This design was run with a modified .lib file in place of the original IHP SG13G2 PDK's. Gate delays, capacitances and power were changed (see the excerpt below), so these are not the results of the original IHP SG13G2. The PDK's .lef, .gds and wire RC files are unchanged.

<file path="src/rtl/mem_port_arbiter.sv">
`default_nettype none
// ============================================================================
// Module   : mem_port_arbiter
// Purpose  : Shares the MEM-stage data-memory port between the CPU pipeline
//            and an image DMA engine. DMA gets bounded bursts, a starvation
//            counter forces DMA in after MAX_WAIT lost cycles, and the CPU is
//            stalled whenever it requests but does not own the port.
// Options  : ARB_STATS_EN - when defined, enables the saturating 16-bit
//            stall / DMA-beat statistics counters (tied to zero otherwise).
// Revision : 1.0 - initial release
// ============================================================================
module mem_port_arbiter #(
  parameter int AW        = 32,
  parameter int DW        = 8,
  parameter int RW        = 32,
  parameter int BURST_MAX = 4,
  parameter int MAX_WAIT  = 8
) (
  input  logic          clk,
  input  logic          rst_n,
  input  logic          req_cpu,
  input  logic          we_cpu,
  input  logic [AW-1:0] addr_cpu,
  input  logic [DW-1:0] wdata_cpu,
  input  logic          req_dma,
  input  logic          we_dma,
  input  logic [AW-1:0] addr_dma,
  input  logic [DW-1:0] wdata_dma,
  input  logic [RW-1:0] mem_rdata,
  output logic          gnt_cpu,
  output logic          gnt_dma,
  output logic          stall_cpu,
  output logic [AW-1:0] mem_addr,
  output logic          mem_we,
  output logic [DW-1:0] mem_wdata,
  output logic [RW-1:0] rdata,
  output logic          rvalid_cpu,
  output logic          rvalid_dma,
  output logic [15:0]   stat_stall,
  output logic [15:0]   stat_dma
);

  localparam int c_BW = $clog2(BURST_MAX + 1);
  localparam int c_WW = $clog2(MAX_WAIT + 1);
  localparam logic [c_BW-1:0] c_BURST_MAX = c_BW'(BURST_MAX);
  localparam logic [c_WW-1:0] c_MAX_WAIT  = c_WW'(MAX_WAIT);

  // State records which requester owned the port in the current cycle.
  typedef enum logic [1:0] {
    S_IDLE      = 2'd0,
    S_CPU       = 2'd1,
    S_DMA_BURST = 2'd2
  } state_t;

  state_t          r_state;
  state_t          w_state_nxt;
  logic [c_BW-1:0] r_beat_cnt;
  logic [c_BW-1:0] w_beat_nxt;
  logic [c_WW-1:0] r_wait_cnt;
  logic [c_WW-1:0] w_wait_nxt;
  logic            w_gnt_cpu;
  logic            w_gnt_dma;
  logic            w_burst_start;
  logic [AW-1:0]   r_last_addr;
  logic [DW-1:0]   r_last_wdata;
  logic [RW-1:0]   r_rdata;
  logic            r_rvalid_cpu;
  logic            r_rvalid_dma;

  // Registered owner state and burst / starvation counters.
  always_ff @(posedge clk or negedge rst_n) begin
    if (!rst_n) begin
      r_state    <= S_IDLE;
      r_beat_cnt <= '0;
      r_wait_cnt <= '0;
    end else begin
      r_state    <= w_state_nxt;
      r_beat_cnt <= w_beat_nxt;
      r_wait_cnt <= w_wait_nxt;
    end
  end

  // Priority grant: burst continuation, forced preemption, CPU, then new DMA burst.
  always_comb begin
    w_gnt_cpu     = 1'b0;
    w_gnt_dma     = 1'b0;
    w_burst_start = 1'b0;
    w_state_nxt   = S_IDLE;
    w_beat_nxt    = '0;
    w_wait_nxt    = r_wait_cnt;

    if (r_state == S_DMA_BURST && req_dma && r_beat_cnt < c_BURST_MAX) begin
      w_gnt_dma = 1'b1;
    end else if (req_dma && r_wait_cnt == c_MAX_WAIT) begin
      w_gnt_dma     = 1'b1;
      w_burst_start = 1'b1;
    end else if (req_cpu) begin
      w_gnt_cpu = 1'b1;
    end else if (req_dma) begin
      w_gnt_dma     = 1'b1;
      w_burst_start = 1'b1;
    end

    if (w_gnt_dma) begin
      w_state_nxt = S_DMA_BURST;
      w_beat_nxt  = w_burst_start ? c_BW'(1) : r_beat_cnt + c_BW'(1);
      w_wait_nxt  = '0;
    end else begin
      if (w_gnt_cpu) begin
        w_state_nxt = S_CPU;
      end
      if (req_dma && r_wait_cnt != c_MAX_WAIT) begin
        w_wait_nxt = r_wait_cnt + c_WW'(1);
      end
    end
  end

  // Memory port mux; address and write byte park on their last driven value.
  always_comb begin
    mem_addr  = r_last_addr;
    mem_wdata = r_last_wdata;
    mem_we    = 1'b0;
    if (w_gnt_cpu) begin
      mem_addr  = addr_cpu;
      mem_wdata = wdata_cpu;
      mem_we    = we_cpu;
    end else if (w_gnt_dma) begin
      mem_addr  = addr_dma;
      mem_wdata = wdata_dma;
      mem_we    = we_dma;
    end
  end

  // Remember the last driven address / write byte for idle cycles.
  always_ff @(posedge clk or negedge rst_n) begin
    if (!rst_n) begin
      r_last_addr  <= '0;
      r_last_wdata <= '0;
    end else begin
      r_last_addr  <= mem_addr;
      r_last_wdata <= mem_wdata;
    end
  end

  // Read return: one-cycle registered data with per-requester valid.
  always_ff @(posedge clk or negedge rst_n) begin
    if (!rst_n) begin
      r_rdata      <= '0;
      r_rvalid_cpu <= 1'b0;
      r_rvalid_dma <= 1'b0;
    end else begin
      r_rdata      <= mem_rdata;
      r_rvalid_cpu <= w_gnt_cpu & ~we_cpu;
      r_rvalid_dma <= w_gnt_dma & ~we_dma;
    end
  end

  assign gnt_cpu    = w_gnt_cpu;
  assign gnt_dma    = w_gnt_dma;
  assign stall_cpu  = req_cpu & ~w_gnt_cpu;
  assign rdata      = r_rdata;
  assign rvalid_cpu = r_rvalid_cpu;
  assign rvalid_dma = r_rvalid_dma;

`ifdef ARB_STATS_EN
  logic [15:0] r_stat_stall;
  logic [15:0] r_stat_dma;

  // Saturating statistics, cleared only by reset.
  always_ff @(posedge clk or negedge rst_n) begin
    if (!rst_n) begin
      r_stat_stall <= 16'h0000;
      r_stat_dma   <= 16'h0000;
    end else begin
      if (stall_cpu && r_stat_stall != 16'hFFFF) begin
        r_stat_stall <= r_stat_stall + 16'd1;
      end
      if (w_gnt_dma && r_stat_dma != 16'hFFFF) begin
        r_stat_dma <= r_stat_dma + 16'd1;
      end
    end
  end

  assign stat_stall = r_stat_stall;
  assign stat_dma   = r_stat_dma;
`else
  assign stat_stall = 16'h0000;
  assign stat_dma   = 16'h0000;
`endif

endmodule
`default_nettype wire

</file>
<file path="config.mk">
export PLATFORM = ihp-sg13g2
export DESIGN_NAME = mem_port_arbiter
export DESIGN_NICKNAME = d
export VERILOG_FILES = /design/src/rtl/mem_port_arbiter.sv
export SDC_FILE = /design/constraint.sdc
export NUM_CORES = 1
export LEC_CHECK = 0
export BUFFER_PORTS_ARGS = -buffer_cell sg13g2_buf_2
export CORE_MARGIN = 35
export CORE_UTILIZATION = 50
export CTS_BUF_LIST = sg13g2_buf_2 sg13g2_buf_4 sg13g2_buf_8
export CTS_CLUSTER_SIZE = 5
export DETAILED_ROUTE_END_ITERATION = 7
export GPL_ROUTABILITY_DRIVEN = 0
export LIB_FILES = /design/modified/sg13g2_stdcell_typ_1p20V_25C.lib
export MAX_ROUTING_LAYER = Metal4
export PLACE_DENSITY = 0.95
export SLEW_MARGIN = 20
export SYNTH_ARGS = -nofsm -noshare
export SYNTH_HDL_FRONTEND = slang
export SYNTH_SLANG_ARGS = --single-unit
</file>
<file path="constraint.sdc">
create_clock -name clk -period 1.6 [get_ports clk]
set_input_delay 0.32 -clock clk [delete_from_list [all_inputs] [get_ports clk]]
set_output_delay 0.32 -clock clk [all_outputs]
set_load 0.02 [all_outputs]
</file>
<file path="ihp-sg13g2_excerpts/config.mk">
# From ihp-sg13g2/config.mk (excerpt)
# The design's config.mk overrides what is set with ?=.
export DONT_USE_CELLS += \
sg13g2_lgcp_1 \
sg13g2_sighold \
sg13g2_slgcp_1 \
sg13g2_dfrbp_2
export CORE_MARGIN ?= 17.5
export PLACE_DENSITY ?= 0.65
export MIN_ROUTING_LAYER    ?= Metal2
export MAX_ROUTING_LAYER    ?= Metal5
</file>
<file path="ihp-sg13g2_excerpts/tech.lef">
# From ihp-sg13g2/lef/sg13g2_tech.lef (excerpt)
LAYER Metal2
  TYPE ROUTING ;
  DIRECTION VERTICAL ;
  PITCH 0.48 ;
  WIDTH 0.20 ;
END Metal2
LAYER Metal3
  TYPE ROUTING ;
  DIRECTION HORIZONTAL ;
  PITCH 0.42 ;
  WIDTH 0.20 ;
END Metal3
LAYER Metal4
  TYPE ROUTING ;
  DIRECTION VERTICAL ;
  PITCH 0.48 ;
  WIDTH 0.20 ;
END Metal4
LAYER Metal5
  TYPE ROUTING ;
  DIRECTION HORIZONTAL ;
  PITCH 0.42 ;
  WIDTH 0.20 ;
END Metal5
# From ihp-sg13g2/lef/sg13g2_stdcell.lef (excerpt)
SITE CoreSite
  CLASS CORE ;
  SIZE 0.48 BY 3.78 ;
END CoreSite
</file>
<file path="ihp-sg13g2_excerpts/setRC.tcl">
# From ihp-sg13g2/setRC.tcl (excerpt)
# kohm/um and pF/um, for estimates until the routed wires are extracted.
set_layer_rc -layer Metal2 -resistance 2.53519E-03 -capacitance 1.69121E-04
set_layer_rc -layer Metal3 -resistance 1.54329E-03 -capacitance 1.82832E-04
set_layer_rc -layer Metal4 -resistance 6.31424E-04 -capacitance 1.66454E-04
set_layer_rc -layer Metal5 -resistance 6.84051E-04 -capacitance 8.57431E-05
set_wire_rc -signal -resistance 2.07259E-03 -capacitance 1.73072E-04
set_wire_rc -clock -resistance 2.48603E-03 -capacitance 1.44812E-04
</file>
<file path="ihp-sg13g2_excerpts/modified/cells.lib">
/* modified .lib (not the original values) */
/* Excerpt of the modified library that the flow read. It holds, for a selection of cell families,
   the type with the most total area after synthesis of run 1. It also covers part of the worst
   setup path after layout of run 1. Some of that path's arcs have their delay table, with only the
   index points near the path's slews and loads. Of an arc's conditions, only those that set its
   delay on the path are kept. Further tables are examples, with their first few index points only.
   Everything else is left out. */
/* /design/modified/sg13g2_stdcell_typ_1p20V_25C.lib (modified) */
library (sg13g2_stdcell_typ_1p20V_25C) {
  delay_model : table_lookup;
  capacitive_load_unit (1,pf);
  leakage_power_unit : "1pW";
  time_unit : "1ns";
  voltage_unit : "1V";
  nom_voltage : 1.2;
  power_lut_template (POWER_7x7ds1) {
    variable_1 : input_transition_time;
    variable_2 : total_output_net_capacitance;
  }
  lu_table_template (TIMING_DELAY_7x7ds1) {
    variable_1 : input_net_transition;
    variable_2 : total_output_net_capacitance;
  }
  power_lut_template (passive_POWER_7x1ds1) {
    variable_1 : input_transition_time;
  }
  cell (sg13g2_a21o_1) {
    area : 12.7008;
    cell_leakage_power : 188.372;
    pin (X) {
      direction : "output";
      function : "((A1*A2)+B1)";
      timing () {
        related_pin : "B1";
        timing_sense : positive_unate;
        timing_type : combinational;
        when : "(A1 * !A2)";
        cell_fall (TIMING_DELAY_7x7ds1) {
          index_1 ("0.0186, 0.0966");
          index_2 ("0.001, 0.0234");
          values ( \
            "0.0748164, 0.128445", \
            "0.101717, 0.155654" \
          );
        }
      }
      internal_power () {
        related_pin : "B1";
        rise_power (POWER_7x7ds1) {
          index_1 ("0.0186, 0.0966, 0.174");
          index_2 ("0.001, 0.0234, 0.039");
          values ( \
            "0.00638685, 0.0068121, 0.00681357", \
            "0.00602301, 0.00638393, 0.00652096", \
            "0.00603025, 0.00627061, 0.00628647" \
          );
        }
      }
    }
    pin (A1) {
      direction : "input";
      capacitance : 0.00307087;
      rise_capacitance : 0.00306228;
      fall_capacitance : 0.00307946;
    }
    pin (A2) {
      direction : "input";
      capacitance : 0.00317229;
      rise_capacitance : 0.00322207;
      fall_capacitance : 0.00312251;
    }
    pin (B1) {
      direction : "input";
      capacitance : 0.00297374;
      rise_capacitance : 0.00304643;
      fall_capacitance : 0.00290106;
    }
  }
  cell (sg13g2_and2_1) {
    area : 9.072;
    cell_leakage_power : 166.508;
    pin (X) {
      direction : "output";
      function : "(A*B)";
      timing () {
        related_pin : "A";
        timing_sense : positive_unate;
        timing_type : combinational;
        cell_rise (TIMING_DELAY_7x7ds1) {
          index_1 ("0.0186, 0.0966, 0.174");
          index_2 ("0.001, 0.0234, 0.039");
          values ( \
            "0.0450823, 0.0918558, 0.121574", \
            "0.0669713, 0.114407, 0.144073", \
            "0.0813355, 0.129333, 0.159153" \
          );
        }
      }
    }
    pin (A) {
      direction : "input";
      capacitance : 0.00264426;
      rise_capacitance : 0.00264614;
      fall_capacitance : 0.00264237;
    }
    pin (B) {
      direction : "input";
      capacitance : 0.00263756;
      rise_capacitance : 0.00269308;
      fall_capacitance : 0.00258205;
    }
  }
  cell (sg13g2_buf_1) {
    area : 7.2576;
    cell_leakage_power : 119.142;
    pin (X) {
      direction : "output";
      function : "A";
    }
    pin (A) {
      direction : "input";
      capacitance : 0.00312348;
      rise_capacitance : 0.00316397;
      fall_capacitance : 0.00308299;
    }
  }
  cell (sg13g2_buf_8) {
    area : 23.5872;
    pin (X) {
      direction : "output";
      function : "A";
      timing () {
        related_pin : "A";
        timing_sense : positive_unate;
        timing_type : combinational;
        cell_fall (TIMING_DELAY_7x7ds1) {
          index_1 ("0.0186, 0.0966, 0.174");
          index_2 ("0.001, 0.1872, 0.312");
          values ( \
            "0.0661928, 0.135013, 0.172517", \
            "0.105208, 0.175299, 0.212865", \
            "0.131184, 0.203547, 0.241129" \
          );
        }
      }
    }
    pin (A) {
      direction : "input";
      capacitance : 0.0118208;
      rise_capacitance : 0.0120182;
      fall_capacitance : 0.0116234;
    }
  }
  cell (sg13g2_dfrbpq_1) {
    area : 48.9888;
    cell_leakage_power : 372.677;
    pin (Q) {
      direction : "output";
      function : "IQ";
    }
    pin (CLK) {
      direction : "input";
      capacitance : 0.00387755;
      rise_capacitance : 0.00415709;
      fall_capacitance : 0.00355142;
      internal_power () {
        rise_power (passive_POWER_7x1ds1) {
          index_1 ("0.0186, 0.0966, 0.174");
          values ( \
            "0.0110468, 0.0106605, 0.0106869" \
          );
        }
      }
    }
    pin (D) {
      direction : "input";
      capacitance : 0.00198747;
      rise_capacitance : 0.00197334;
      fall_capacitance : 0.00200161;
    }
    pin (RESET_B) {
      direction : "input";
      capacitance : 0.00712132;
      rise_capacitance : 0.00713523;
      fall_capacitance : 0.00710973;
    }
    ff (IQ,IQN) {
      clear : "RESET_B'";
      clocked_on : "CLK";
      next_state : "D";
    }
  }
  cell (sg13g2_dfrbpq_2) {
    area : 50.8032;
    pin (Q) {
      direction : "output";
      function : "IQ";
      timing () {
        related_pin : "CLK";
        timing_sense : non_unate;
        timing_type : rising_edge;
        cell_fall (TIMING_DELAY_7x7ds1) {
          index_1 ("0.0186, 0.0966");
          index_2 ("0.001, 0.0468, 0.078");
          values ( \
            "0.111753, 0.153543, 0.177033", \
            "0.13693, 0.178672, 0.202187" \
          );
        }
      }
    }
    pin (CLK) {
      direction : "input";
      capacitance : 0.00389068;
      rise_capacitance : 0.0041707;
      fall_capacitance : 0.00356399;
    }
    pin (D) {
      direction : "input";
      capacitance : 0.00199259;
      rise_capacitance : 0.00197866;
      fall_capacitance : 0.00200654;
    }
    pin (RESET_B) {
      direction : "input";
      capacitance : 0.00718301;
      rise_capacitance : 0.00719751;
      fall_capacitance : 0.00717093;
    }
    ff (IQ,IQN) {
      clear : "RESET_B'";
      clocked_on : "CLK";
      next_state : "D";
    }
  }
  cell (sg13g2_inv_1) {
    area : 5.4432;
    cell_leakage_power : 57.3329;
    pin (Y) {
      direction : "output";
      function : "!(A)";
      timing () {
        related_pin : "A";
        timing_sense : negative_unate;
        timing_type : combinational;
        cell_rise (TIMING_DELAY_7x7ds1) {
          index_1 ("0.0186, 0.0966");
          index_2 ("0.001, 0.0234");
          values ( \
            "0.0117219, 0.0483912", \
            "0.022705, 0.072606" \
          );
        }
      }
    }
    pin (A) {
      direction : "input";
      capacitance : 0.00395708;
      rise_capacitance : 0.0040285;
      fall_capacitance : 0.00388568;
    }
  }
  cell (sg13g2_mux2_1) {
    area : 18.144;
    cell_leakage_power : 266.046;
    pin (X) {
      direction : "output";
      function : "(!S*A0)+(S*A1)";
      timing () {
        related_pin : "A0";
        timing_sense : positive_unate;
        timing_type : combinational;
        cell_rise (TIMING_DELAY_7x7ds1) {
          index_1 ("0.0186, 0.0966, 0.174");
          index_2 ("0.001, 0.0234, 0.039");
          values ( \
            "0.0614324, 0.116346, 0.150862", \
            "0.0890472, 0.144219, 0.178811", \
            "0.107839, 0.163705, 0.198408" \
          );
        }
      }
    }
    pin (A0) {
      direction : "input";
      capacitance : 0.00311422;
      rise_capacitance : 0.00316177;
      fall_capacitance : 0.00306665;
    }
    pin (A1) {
      direction : "input";
      capacitance : 0.00323076;
      rise_capacitance : 0.00327813;
      fall_capacitance : 0.0031834;
    }
    pin (S) {
      direction : "input";
      capacitance : 0.00565635;
      rise_capacitance : 0.00570818;
      fall_capacitance : 0.00560451;
    }
  }
  cell (sg13g2_nand2_1) {
    area : 7.2576;
    cell_leakage_power : 116.181;
    pin (Y) {
      direction : "output";
      function : "!(A*B)";
      timing () {
        related_pin : "A";
        timing_sense : negative_unate;
        timing_type : combinational;
        cell_rise (TIMING_DELAY_7x7ds1) {
          index_1 ("0.0186, 0.0966");
          index_2 ("0.001, 0.0234, 0.039");
          values ( \
            "0.020219, 0.0773057, 0.115785", \
            "0.038898, 0.115267, 0.155119" \
          );
        }
      }
    }
    pin (A) {
      direction : "input";
      capacitance : 0.00277049;
      rise_capacitance : 0.00281053;
      fall_capacitance : 0.00273045;
    }
    pin (B) {
      direction : "input";
      capacitance : 0.002859;
      rise_capacitance : 0.00297219;
      fall_capacitance : 0.00274579;
    }
  }
  cell (sg13g2_nor3_1) {
    area : 9.072;
    cell_leakage_power : 132.167;
    pin (Y) {
      direction : "output";
      function : "!(A+B+C)";
    }
    pin (A) {
      direction : "input";
      capacitance : 0.00409493;
      rise_capacitance : 0.00403938;
      fall_capacitance : 0.00415048;
    }
    pin (B) {
      direction : "input";
      capacitance : 0.00411027;
      rise_capacitance : 0.0040972;
      fall_capacitance : 0.00412336;
    }
    pin (C) {
      direction : "input";
      capacitance : 0.00394231;
      rise_capacitance : 0.0040476;
      fall_capacitance : 0.00383702;
    }
  }
  cell (sg13g2_nor3_2) {
    area : 16.3296;
    pin (Y) {
      direction : "output";
      function : "!(A+B+C)";
      timing () {
        related_pin : "B";
        timing_sense : negative_unate;
        timing_type : combinational;
        cell_rise (TIMING_DELAY_7x7ds1) {
          index_1 ("0.0186, 0.0966");
          index_2 ("0.001, 0.0468");
          values ( \
            "0.0659915, 0.274783", \
            "0.0910285, 0.304458" \
          );
        }
      }
    }
    pin (A) {
      direction : "input";
      capacitance : 0.00783318;
      rise_capacitance : 0.00774372;
      fall_capacitance : 0.00792264;
    }
    pin (B) {
      direction : "input";
      capacitance : 0.00782245;
      rise_capacitance : 0.0078202;
      fall_capacitance : 0.00782468;
    }
    pin (C) {
      direction : "input";
      capacitance : 0.00757772;
      rise_capacitance : 0.00781068;
      fall_capacitance : 0.00734473;
    }
  }
  cell (sg13g2_o21ai_1) {
    area : 9.072;
    cell_leakage_power : 154.501;
    pin (Y) {
      direction : "output";
      function : "!((A1+A2)*B1)";
      timing () {
        related_pin : "A1";
        timing_sense : negative_unate;
        timing_type : combinational;
        cell_rise (TIMING_DELAY_7x7ds1) {
          index_1 ("0.0186, 0.0966");
          index_2 ("0.001, 0.0234, 0.039");
          values ( \
            "0.0374312, 0.125231, 0.185351", \
            "0.053395, 0.143378, 0.203656" \
          );
        }
      }
      internal_power () {
        related_pin : "B1";
        rise_power (POWER_7x7ds1) {
          index_1 ("0.0186, 0.0966, 0.174");
          index_2 ("0.001, 0.0234, 0.039");
          values ( \
            "0.00179519, 0.00233957, 0.00233149", \
            "0.00163261, 0.00208938, 0.00213069", \
            "0.00178979, 0.00193604, 0.00208058" \
          );
        }
      }
    }
    pin (A1) {
      direction : "input";
      capacitance : 0.00357384;
      rise_capacitance : 0.00367203;
      fall_capacitance : 0.00347566;
    }
    pin (A2) {
      direction : "input";
      capacitance : 0.00354104;
      rise_capacitance : 0.00373919;
      fall_capacitance : 0.00334288;
    }
    pin (B1) {
      direction : "input";
      capacitance : 0.00340221;
      rise_capacitance : 0.0034976;
      fall_capacitance : 0.00330682;
    }
  }
  cell (sg13g2_or2_1) {
    area : 9.072;
    cell_leakage_power : 109.15;
    pin (X) {
      direction : "output";
      function : "(A+B)";
      timing () {
        related_pin : "A";
        timing_sense : positive_unate;
        timing_type : combinational;
        cell_fall (TIMING_DELAY_7x7ds1) {
          index_1 ("0.0186, 0.0966, 0.174");
          index_2 ("0.001, 0.0234");
          values ( \
            "0.0834555, 0.141638", \
            "0.109879, 0.168802", \
            "0.128335, 0.188773" \
          );
        }
      }
    }
    pin (A) {
      direction : "input";
      capacitance : 0.00244406;
      rise_capacitance : 0.00243471;
      fall_capacitance : 0.00245341;
    }
    pin (B) {
      direction : "input";
      capacitance : 0.00227415;
      rise_capacitance : 0.00232547;
      fall_capacitance : 0.00222282;
    }
  }
  cell (sg13g2_tielo) {
    area : 7.2576;
    cell_leakage_power : 39.3366;
    pin (L_LO) {
      direction : "output";
      function : "0";
    }
  }
  cell (sg13g2_xnor2_1) {
    area : 14.5152;
    cell_leakage_power : 151.918;
    pin (Y) {
      direction : "output";
      function : "!(A^B)";
      timing () {
        related_pin : "A";
        timing_sense : non_unate;
        timing_type : combinational;
        cell_rise (TIMING_DELAY_7x7ds1) {
          index_1 ("0.0186, 0.0966, 0.174");
          index_2 ("0.001, 0.0234");
          values ( \
            "0.0473246, 0.162181", \
            "0.0712859, 0.190167", \
            "0.0861711, 0.214339" \
          );
        }
      }
    }
    pin (A) {
      direction : "input";
      capacitance : 0.00680237;
      rise_capacitance : 0.00684253;
      fall_capacitance : 0.00676221;
    }
    pin (B) {
      direction : "input";
      capacitance : 0.00615686;
      rise_capacitance : 0.00618263;
      fall_capacitance : 0.00613108;
    }
  }
}
</file>
Results with the modified .lib:
======== Word-level counts from Yosys, hierarchy flattened ========
Index checks and enable logic that the tools add are counted.
word-level totals
  register bits after elaboration ......... 83
  input bits .............................. 118
cells by class
  bitwise logic cells ..................... 6
  add/sub/neg operators ................... 2
  reductions and logical operators ........ 5
  mux-type cells .......................... 20
  equality and inequality tests ........... 3
  magnitude comparators ................... 1
operators by type and width
  operator                                                       number
  32-bit 2-to-1 mux                                              2
  8-bit 2-to-1 mux                                               2
  1-bit 2-to-1 mux                                               11
  4-bit 2-to-1 mux                                               2
  3-bit 2-to-1 mux                                               2
  4-bit by 1-bit adder with 4-bit output, second input constant  1
  4-bit equality test, second input constant                     1
  1-bit logical AND                                              4
  4-bit inequality test, second input constant                   1
  3-bit by 1-bit adder with 3-bit output, second input constant  1
  1-bit AND                                                      3
  3-bit less-than comparator, second input constant              1
  1-bit inverter                                                 3
  2-bit equality test, second input constant                     1
  2-bit 2-to-1 mux                                               1
  2-bit nonzero test                                             1

======== Depth between registers and ports, before layout ========
Gate-level depths: netlist of run 1.
  depth after elaboration ................. 6
  mapped depth ............................ 8
  depth with buffers taken out ............ 5

======== Least setup slack after synthesis of run 1 ========
Ideal clock, no wire load.
  path type ............................... input to output
  from .................................... in req_dma
  to ...................................... out stall_cpu
  data required time ...................... 1280 ps
  path buffers ............................ 0
  setup slack ............................. 285 ps
  arrival time ............................ 995 ps
  stages .................................. 4
  cells stage by stage .................... nand2_1 -> nor3_2 -> nor2_1 -> nor2b_1
on the way
  word-level cells in the longest chain between the ends .. 5
  elaborated cells between the ends (all ways) .. 7
  those cells by class .................... mux (2); bitwise (2); reduce/logical (3)
RTL lines
  item                                                   line    text
  start, declared                                        25      input logic req_dma,
  1-bit logical AND, on equally long branches            94, 92
  1-bit 2-to-1 mux or 1-bit logical AND (tied branches)  94, 92
  1-bit 2-to-1 mux (*)                                   92      if (r_state == S_DMA_BURST && req_dma && r_beat_cnt < c_BURST_MAX) begin
  named net gnt_cpu                                      30      output logic gnt_cpu,
  1-bit inverter (*)                                     160     assign stall_cpu = req_cpu & ~w_gnt_cpu;
  1-bit AND (*)                                          160
  end, declared                                          32      output logic stall_cpu,
Mark *: on every way through the listed nets, which the timed path passes. The rest lies on a longest branch.

======== Worst setup path after layout of run 1 ========
  from .................................... reg r_wait_cnt[0]
  to ...................................... out mem_addr[2]
on the way
  word-level cells in the longest chain between the ends .. 6
  elaborated cells between the ends (all ways) .. 8
  those cells by class .................... eq/ne (1); mux (6); reduce/logical (1)
RTL lines
  item                     line  text
  start, declared          59    logic [c_WW-1:0] r_wait_cnt;
  start signal, assigned   79    r_wait_cnt <= w_wait_nxt;
  4-bit equality test (*)  94    end else if (req_dma && r_wait_cnt == c_MAX_WAIT) begin
  1-bit logical AND (*)    94
  1-bit 2-to-1 mux         94
  1-bit 2-to-1 mux         92
  32-bit 2-to-1 mux        127   end else if (w_gnt_dma) begin
  32-bit 2-to-1 mux (*)    123   if (w_gnt_cpu) begin
  end, declared            33    output logic [AW-1:0] mem_addr,
Every way passes the cells marked *; elsewhere a longest branch is shown, timed or not.

======== Cells and area after synthesis of run 1, for the excerpt's cell types ========
instances and area
  cell type        number  area of all instances (sq um)
  dfrbpq_1         83      4066.1
  a21o_1           44      558.8
  o21ai_1          46      417.3
  and2_1           41      372.0
  buf_1            48      348.4
  nand2_1          44      319.3
  buf_8            4       94.3
  nor3_1           5       45.4
  mux2_1           1       18.1
  or2_1            2       18.1
  inv_1            3       16.3
  nor3_2           1       16.3
  xnor2_1          1       14.5
  tielo            1       7.3
  other types (9)  58      529.8
  all cells        382     6842.1

======== Cell delays on the worst setup path of the routed design of run 1 ========
With extracted wires. A load is pins plus wire; the timer also models wire resistance, so a delay can differ from the table's value at that load.
launch
  path type ............................... register to output
  launch clock arrival .................... 0.3971 ns
arcs
  cell type  arc     edges       wire delay to the input (ns)  input slew (ns)  load capacitance (pF)  arc delay (ns)  output arrival (ns)
  dfrbpq_2   CLK->Q  rise->fall  0.0000                        0.0423           0.0102                 0.1278          0.5249
  or2_1      A->X    fall->fall  0.0000                        0.0197           0.0132                 0.1155          0.6405
  nor3_2     B->Y    fall->rise  0.0001                        0.0510           0.0268                 0.1950          0.8356
  buf_2      A->X    rise->rise  0.0002                        0.2024           0.0335                 0.1848          1.0206
  buf_8      A->X    rise->rise  0.0004                        0.0850           0.0407                 0.1088          1.1298
  a21oi_2    B1->Y   rise->fall  0.0005                        0.0368           0.0093                 0.0294          1.1597
  a21o_1     B1->X   fall->fall  0.0001                        0.0426           0.0222                 0.1335          1.2933
  buf_8      A->X    fall->fall  0.0005                        0.0706           0.0307                 0.1031          1.3970
end of the path
  arrival time ............................ 1.3978 ns
  data required time ...................... 1.2800 ns
  setup slack ............................. -0.1178 ns

Results with the modified .lib:
==> flow_metrics.tcl, run 1 <==
set metrics [dict create \
    holdPathEnd "rvalid_dma" \
    synth_area_mm2 0.00684 \
    rrSetupSlack_ns 0.49 \
    hp-start "we_dma" \
    clkTransAtPathRegs_ns 0.04 \
    final_util_pct 82.8 \
    drv_fanout 1 \
    pwr_density_cell_mw_per_mm2 496 \
    synth_cells 382 \
    r2r_start "r_wait_cnt[0]" \
    drt_wl_total_mm 25.3 \
    n_fill_cell 463 \
    diodes 0 \
    min_delay_path_depth 2 \
    synth_area_leader_cell "dfrbpq_1" \
    antenna_found_initial 0 \
    setup_viol 43 \
    global_route.usage.total_pct 12.6 \
    dieHeight_um 187 \
    hold_viol_final 0 \
    ys_seq_area_share_pct 59.4 \
    rsz0062_at_grt "yes" \
    drive_gt1_share_pct 38.9 \
    r2r-end "r_last_addr[7]" \
    drv_cap 0 \
    ir_worst_vdd_mv 9.68 \
    area_delta_synth_final_pct 60.1 \
    arrival_ns 1.40 \
    yosys-top-cells-area "dfrbpq_1, a21o_1, o21ai_1" \
    nNetsFinal 816 \
    cp.required_ns 1.28 \
    drc 0 \
    ant_nets 0 \
    violations "max-fanout violations, negative setup slack" \
    crit_type "flop to output pin" \
    hpwlAfterDp_mm 18.7 \
    cp_max_fo 6 \
    taps 0 \
    pin_count 228 \
    multi_input_area_mm2 0.00238 \
    vias 3994 \
    ys_seq_elements 83 \
    worst_setup_path_end_kind "output pin" \
    vias_per_cell 5.63 \
    synth_top_area_share_pct 59.4 \
    root_buffer "buf_4" \
    cts_tree "done" \
    cts_buffers 17 \
    core_area_mm2 0.0132 \
    cts.sinks 83 \
    gr-total-overflow 0 \
    place_worst_setup_slack_ns -0.0116 \
    wl_per_cell_um 35.7 \
    rows 30 \
    io_buffers 195 \
    seq_area_mm2 0.00407 \
    grt_max_degree 17 \
    fin_crit_sh_pct 107 \
    synth.avg_cell_area_um2 17.9 \
    grt_pass1_vias 3915 \
    cts.path.max_buffers 2 \
    period_needed_ns 1.72 \
    hp-class "input pin to flop" \
    leakage_nw 236 \
    fmax_ghz 0.582 \
    synth.distinct_cells 23 \
    drtIter0Drc 270 \
    yosysWarnings 1 \
    grt_pass1_wl_mm 33.5 \
    worstMarginPinSlew_ns 0.318 \
    htree_num_levels 4 \
    dieArea_mm2 0.0350 \
    skew_ns 0.00452 \
    timing.final.max_slew_violations 0 \
    initial_core_util_pct 51.7 \
    dieWidth_um 187 \
    status "finished, violations left" \
    slew_headroom_pct 87.3 \
    clock_latency_ns 0.40 \
    power_mw 5.44 \
    cp-start-kind "flop" \
    reg2reg_depth 8 \
    drt-pass1-iter-count 4 \
    finalWorstSetupSlack_ns -0.118 \
]
routing by layer:
| layer | vias up | GRT usage (%) | wire, um |
|---|---|---|---|
| Metal5 | - | - | 0 |
| Metal4 | 0 | 0.191 | 1110 |
| Metal3 | 154 | 11.9 | 9290 |
| Metal2 | 1909 | 25.7 | 14900 |
| Metal1 | 1931 | - | - |
layout make-up:
class                           instances  share of cell area (%)
Clock inverter                         13                   0.646
Sequential cell                        83                    37.1
Timing Repair Buffer                  324                    34.5
Multi-Input combinational cell        236                    21.7
Inverter                                4                   0.248
Clock buffer                           17                    3.58
Tie cell                               32                    2.12
Yosys cell counts:
| cell type | count |
|---|---|
| a21o_1 | 44 |
| a21oi_1 | 41 |
| a21oi_2 | 1 |
| and2_1 | 41 |
| and3_1 | 1 |
| buf_1 | 48 |
| buf_2 | 6 |
| buf_8 | 4 |
| dfrbpq_1 | 83 |
| inv_1 | 3 |
| inv_2 | 1 |
| mux2_1 | 1 |
| nand2_1 | 44 |
| nand3_1 | 1 |
| nor2_1 | 4 |
| nor2b_1 | 1 |
| nor3_1 | 5 |
| nor3_2 | 1 |
| nor4_1 | 2 |
| o21ai_1 | 46 |
| or2_1 | 2 |
| tielo | 1 |
| xnor2_1 | 1 |
where the power goes:
| group | switching [mW] | internal, mW |
|---|---|---|
| logic | 0.493 | 0.471 |
| clock network | 0.702 | 0.802 |
| registers | 0.0340 | 2.93 |
worst max path at each step:
stage,start,cells past startpoint,endpoint,slack (ns)
after floorplan,req_dma,4,stall_cpu,0.29
after global placement,req_cpu,9,mem_wdata[7],0.06
after detailed placement,req_cpu,8,mem_wdata[2],-0.01
after CTS,r_wait_cnt[1],7,mem_addr[15],-0.09
after global routing,r_wait_cnt[0],7,mem_addr[2],-0.18
final,r_wait_cnt[0],7,mem_addr[2],-0.12
logic make-up (layout without fill, tap and decap cells):
family	count (synthesis)	in the layout	share of synthesized area, %
buffers and inverters	62	358	7.61
and+or+nand+nor	102	102	12.5
other	1	32	0.106
xor gates and xnor gates	1	1	0.212
DFF	83	83	59.4
AOI/OAI and AO/OA	132	132	19.9
muxes	1	1	0.265
critical path: stages, from the launching register on:
cell and delay, ns:
dfrbpq_2 0.13, or2_1 0.12, nor3_2 0.20, buf_2 0.18
buf_8 0.11, a21oi_2 0.03, a21o_1 0.13, buf_8 0.10
timing repair:
| item | in CTS | in global routing |
|---|---|---|
| setup endpoints to repair | 43 | 44 |
| gates resized for setup | 64 | 21 |
| setup buffers | 25 | 13 |
| pin swaps | 2 | 2 |
| hold buffers | 32 | 0 |
| hold endpoints to repair | 32 | 0 |
metrics by stage:
stage / std cells / instance area [um2] / TNS, ns / hold WS, ns
after global routing: 709 / 11000 / -6.61 / 0.0232
final: 709 / 11000 / -3.66 / 0.0467
after CTS: 696 / 10600 / -3.11 / 0.0361
after detailed placement: 609 / 8910 / -0.0209 / 0.189
after global placement: 609 / 8910 / 0 / 0.183
after floorplan: 413 / 7070 / 0 / 0.180
cells in the final DEF, fill, tap and decap left out, types with 3 or more instances in the layout:
cell / n
buf_2: 180
dfrbpq_1: 81
buf_1: 64
buf_8: 57
o21ai_1: 46
nand2_1: 44
a21o_1: 42
and2_1: 41
tielo: 32
dlygate4sd3_1: 32
a21oi_2: 23
a21oi_1: 19
inv_1: 16
buf_4: 5
nor3_1: 4
nor2_1: 3
buf_16: 3
flip-flops by register name, summed over array words and instances (netlist names):
signal	flops
rdata	32
rvalid_dma	1
r_last_wdata	8
r_state	2
r_last_addr	32
r_wait_cnt	4
r_beat_cnt	3
rvalid_cpu	1
(Power assumes the default switching activity.)
==> inputs of run 2 (changes only) <==
Settings changed: ABC_CLOCK_PERIOD_IN_PS from default to 1600, CORE_UTILIZATION 50 to 30, PLACE_DENSITY 0.95 to 0.66.
Results with the modified .lib:
==> run 2 against run 1 <==
Net effect:
- power shrank 3.4%
- utilization down 39 points
- hold slack better by 0.077 ns
- largest cell class unchanged
- register-to-register slack gained 0.05 ns
- clock skew is 0.0049 ns higher
- cell count decreased by 8.3%
- global-route usage down 4.1 points
- non-clock buffer count decreased by 59
- cell area down 11%
- worst setup slack improved by 0.13 ns
- the run ends with max-fanout violations unresolved
- sequential share of layout area increased by 4.6 points
==> flow_metrics.tcl, run 2 (synthesized netlist as in run 1, its figures left out) <==
set metrics [dict create \
    taps 0 \
    hpwlAfterDp_mm 19.8 \
    rows 39 \
    metal2_length_mm 14.0 \
    drtIter0Drc 183 \
    worstMarginPinSlew_ns 0.291 \
    n_fill_cell 1379 \
    status "finished, violations left" \
    layout_common_cells "buf_2, dfrbpq_1, o21ai_1" \
    cpMostUsedCell "buf_8" \
    fin_crit_sh_pct 99.2 \
    crit_type "input pin to output pin" \
    numPlacedInstances 609 \
    cp_slowest_cell "nor3_2" \
    pwr_density_cell_mw_per_mm2 539 \
    worst_setup_path_end_kind "output pin" \
    period_needed_ns 1.59 \
    grt_pass1_wl_mm 31.6 \
    drt_wl_total_mm 23.5 \
    power_mw 5.25 \
    grt_max_degree 17 \
    cp_top_family "buffers and inverters" \
    grt_pass1_vias 3712 \
    drv_cap 0 \
    cts_tree "done" \
    hp-class "input pin to flop" \
    antenna_found_initial 0 \
    skew_ns 0.00943 \
    ir_worst_vdd_mv 7.93 \
    io_buffers 195 \
    metal4WireLength_um 171 \
    cp.required_ns 1.28 \
    holdBufCountCts 0 \
    hold_viol_final 0 \
    slew_headroom_pct 88.4 \
    ant_nets 0 \
    vias_per_cell 5.46 \
    drv_fanout 1 \
    arrival_ns 1.27 \
    rsz0062_at_grt "yes" \
    htree_num_levels 4 \
    place_worst_setup_slack_ns -0.0454 \
    dieArea_mm2 0.0488 \
    drc 0 \
    final_common_cell "buf_2" \
    cp_max_fo 8 \
    timing.final.max_slew_violations 0 \
    clock_latency_ns 0.27 \
    area_delta_synth_final_pct 42.5 \
    cts_buffers 17 \
    drt-pass1-iter-count 4 \
    clkTransAtPathRegs_ns 0.04 \
    initial_core_util_pct 30.8 \
    gr-total-overflow 0 \
    path_buf_inv 5 \
    cts.path.max_buffers 2 \
    cp-start-kind "input pin" \
    dieWidth_um 221 \
    cts.sinks 83 \
    vias 3550 \
    worstPathCellList "buf_2 -> nand2_1 -> nor3_2 -> buf_2 -> buf_8 -> buf_8 -> a21oi_1 -> a21o_1 -> buf_8" \
    wl_per_cell_um 36.2 \
    leakage_nw 619 \
    global_route.usage.total_pct 8.43 \
    tns_ns 0 \
    dieHeight_um 221 \
    diodes 0 \
    max_stage_delay_ns 0.15 \
    pin_count 228 \
    setup_viol 0 \
    final_area_mm2 0.00975 \
    detailed_place.area_mm2 0.00889 \
    drive_gt1_share_pct 39.1 \
    nNetsFinal 757 \
    root_buffer "buf_8" \
    wl_metal3_mm 9.38 \
    instances_no_fill 650 \
    core_area_mm2 0.0222 \
    violations "max-fanout violations" \
    fmax_ghz 0.630 \
    finalWorstSetupSlack_ns 0.0125 \
]
-- run 2: stage by stage --
stage | hold slack, ns | utilization, %
floorplan | 0.180 | -
global placement | 0.186 | 40.0
detailed placement | 0.185 | 40.0
CTS | 0.102 | 42.3
global route | 0.0775 | 43.9
finish | 0.124 | 43.9
-- run 2: worst paths after layout --
check / endpoint / start / slack [ns] / cells past startpoint
hold reg to reg: r_beat_cnt[2] / r_beat_cnt[1] / 0.19 / 1
min in group asynchronous: r_beat_cnt[0] / rst_n / 0.41 / 2
hold / removal: rdata[24] / mem_rdata[24] / 0.12 / 1
setup / recovery: mem_addr[10] / req_dma / 0.01 / 9
setup reg to reg: r_last_addr[10] / r_wait_cnt[0] / 0.54 / 8
max in group asynchronous: rdata[25] / rst_n / 0.81 / 3
-- run 2: layout make-up --
type / instances / area [um2] / area share, %
multi-input combinational: 236 / 2280 / 23.4
clock buffer: 17 / 401 / 4.11
clock inverter: 13 / 70.8 / 0.726
tie: 32 / 232 / 2.38
inverter: 4 / 23.6 / 0.242
sequential: 83 / 4070 / 41.7
timing repair buffer: 265 / 2670 / 27.4
-- run 2: repair_timing --
item                                    4_1_cts  5_1_grt
endpoints found under the setup margin       41       40
pin swaps                                     1        1
gates cloned                                  0        0
resized for setup                             6       29
setup buffers                                 2        9
-- run 2: where the power goes --
part / internal [mW] / switching (mW) / total, mW
Clock: 0.815 / 0.707 / 1.52
Combinational: 0.335 / 0.425 / 0.761
Sequential: 2.94 / 0.0315 / 2.97
-- run 2: routing by layer --
layer   up-vias  track usage (%)  share of wire [%]
Metal3       55             9.17                 40
Metal4        0                0               0.73
Metal1     1817                -                  -
Metal5        -                -                  0
Metal2     1678             15.9                 59
==> inputs of run 3 (changes only) <==
Settings changed: CORE_UTILIZATION 30 to 51, PLACE_DENSITY 0.66 to 0.95, REMOVE_ABC_BUFFERS from default to 1.
Results with the modified .lib:
==> run 3 against run 2 <==
Net effect:
- the flow finishes with violations (max-fanout violations, negative setup slack)
- power is 4.5% higher
- sequential power hardly changed
- first-iteration DRC count is 66% higher
- clock power hardly changed
- combinational power is 31% higher
- via count is 21% higher
- register-to-register slack worse by 0.07 ns
- clock skew is 0.0034 ns lower
- non-clock buffer count is 73 higher
- critical path type is now flop to output pin
- critical endpoint is now mem_addr[15]
==> flow_metrics.tcl, run 3 (synthesized netlist as in run 1, its figures left out) <==
set metrics [dict create \
    clkTransAtPathRegs_ns 0.04 \
    initial_core_util_pct 54.0 \
    fin_crit_sh_pct 109 \
    leakage_nw 217 \
    worst_setup_path_end_kind "output pin" \
    rrSetupSlack_ns 0.47 \
    ir_worst_vdd_mv 8.84 \
    slew_headroom_pct 86.8 \
    worstMarginPinSlew_ns 0.332 \
    hold_viol_final 0 \
    r2r-end "r_last_addr[22]" \
    pwr-share-seq_pct 54.1 \
    grt_pass1_wl_mm 36.4 \
    metal4WireLength_mm 1.77 \
    cts_tree "done" \
    vias 4279 \
    gr-total-overflow 0 \
    reg2reg_depth 8 \
    power.switching_mw 1.27 \
    layout_common_cells "buf_2, dfrbpq_1, buf_1" \
    area_delta_synth_final_pct 62.1 \
    htree_num_levels 4 \
    drtIter0Drc 304 \
    antenna_found_initial 0 \
    arrival_ns 1.42 \
    worstPathCellList "or2_1 -> nor3_2 -> buf_4 -> buf_2 -> a21oi_2 -> a21o_1 -> buf_8" \
    rows 29 \
    drt-pass1-iter-count 4 \
    setup_viol 42 \
    p_sw_share_pct 23.1 \
    min_delay_path_depth 2 \
    hpwlAfterDp_mm 19.0 \
    r2r_start "r_wait_cnt[1]" \
    metal2_length_mm 15.1 \
    cp.required_ns 1.28 \
    final_util_pct 87.5 \
    wl_per_cell_um 38.4 \
    status "finished, violations left" \
    pwr_density_cell_mw_per_mm2 495 \
    drt_wl_total_mm 27.7 \
    io_buffers 195 \
    drv_fanout 1 \
    global_route.usage.total_pct 13.9 \
    timing.final.max_slew_violations 0 \
    hp-class "input pin to flop" \
    dieArea_mm2 0.0345 \
    drc 0 \
    cp-start-kind "flop" \
    whs_ns 0.0388 \
    wl_metal3_mm 10.9 \
    nNetsFinal 830 \
    hp-start "we_cpu" \
    clock_latency_ns 0.41 \
    drv_cap 0 \
    skew_ns 0.00600 \
    crit_type "flop to output pin" \
    vias_per_cell 5.92 \
    final_common_cell "buf_2" \
    power_frac_clock_pct 27.7 \
    finalWorstSetupSlack_ns -0.143 \
    dieHeight_um 186 \
    max_stage_delay_ns 0.21 \
    cp_slowest_cell "buf_4" \
    period_needed_ns 1.74 \
    ant_nets 0 \
    fmax_ghz 0.574 \
    comb_power_share_pct 18.2 \
    p_int_mw 4.22 \
    taps 0 \
    pin_count 228 \
    drive_gt1_share_pct 39.7 \
    cp_max_fo 5 \
    rsz0062_at_grt "yes" \
    cts_buffers 17 \
    grt_max_degree 17 \
    violations "max-fanout violations, negative setup slack" \
    diodes 0 \
    core_area_mm2 0.0127 \
    cts.sinks 83 \
    holdPathEnd "rvalid_cpu" \
    root_buffer "buf_4" \
    cts.path.max_buffers 2 \
    grt_pass1_vias 4022 \
    dieWidth_um 186 \
]
## run 3: cell types whose count changed in the layout (fill, tap and decap cells not counted), sizes merged
| cell | delta |
|---|---|
| buf | +41 |
| dlygate4sd3 | +32 |
## run 3: worst max-delay path: cells and delay by family, from the launching register on
kind	cells	cell delay, ns
simple gates	2	0.29
buf+inv	3	0.42
compound gates	2	0.18
flops	1	0.13
## run 3: worst max path at each step
stage	from	end	slack, ns	depth (start not counted)
after global routing	r_wait_cnt[1]	mem_addr[15]	-0.20	7
after floorplan	req_dma	stall_cpu	-0.48	4
final	r_wait_cnt[1]	mem_addr[15]	-0.14	7
after global placement	req_cpu	mem_addr[31]	-0.03	8
after detailed placement	req_cpu	mem_addr[8]	-0.06	8
after CTS	r_wait_cnt[1]	mem_wdata[5]	-0.11	7
## run 3: metal layers
layer,vias to the layer above,global-route usage [%],part of all wire (%)
Metal1,1966,-,-
Metal2,2048,27.8,54
Metal3,265,13.9,39
Metal4,0,0.179,6.4
Metal5,-,-,0
## run 3: timing repair
item	4_1_cts	5_1_grt
hold buffers	32	0
setup buffers	31	15
endpoints found under the hold margin	32	0
setup endpoints to repair	44	42
pin swaps	5	1
resized for setup	92	16
## run 3: power by group through the flow
stage               Combinational (mW)  Sequential, mW  Clock [mW]
floorplan                        0.278            3.01           0
global placement                 0.652            2.99           0
detailed placement               0.674            3.00           0
CTS                              0.918            2.96        1.51
global route                      1.05            2.98        1.62
finish                           0.998            2.97        1.52
## run 3: layout make-up
type	count	area, um2
sequential	83	4070
timing repair buffer	338	3880
multi-input combinational	236	2410
fill	366	1590
clock buffer	17	392
tie	32	232
clock inverter	13	70.8
inverter	4	27.2
## run 3: per-stage QoR
| stage | setup TNS [ns] | cells | worst slack, ns | area [um2] | power, mW |
|---|---|---|---|---|---|
| 4_1_cts | -3.44 | 708 | -0.114 | 10900 | 5.40 |
| 5_1_grt | -6.97 | 723 | -0.204 | 11100 | 5.64 |
| 6_report | -4.14 | 723 | -0.143 | 11100 | 5.49 |
| 3_3_place_gp | -0.283 | 613 | -0.0305 | 8870 | 3.64 |
| 3_5_place_dp | -0.499 | 615 | -0.0636 | 8880 | 3.67 |
| 2_1_floorplan | -18.97 | 355 | -0.477 | 6570 | 3.29 |
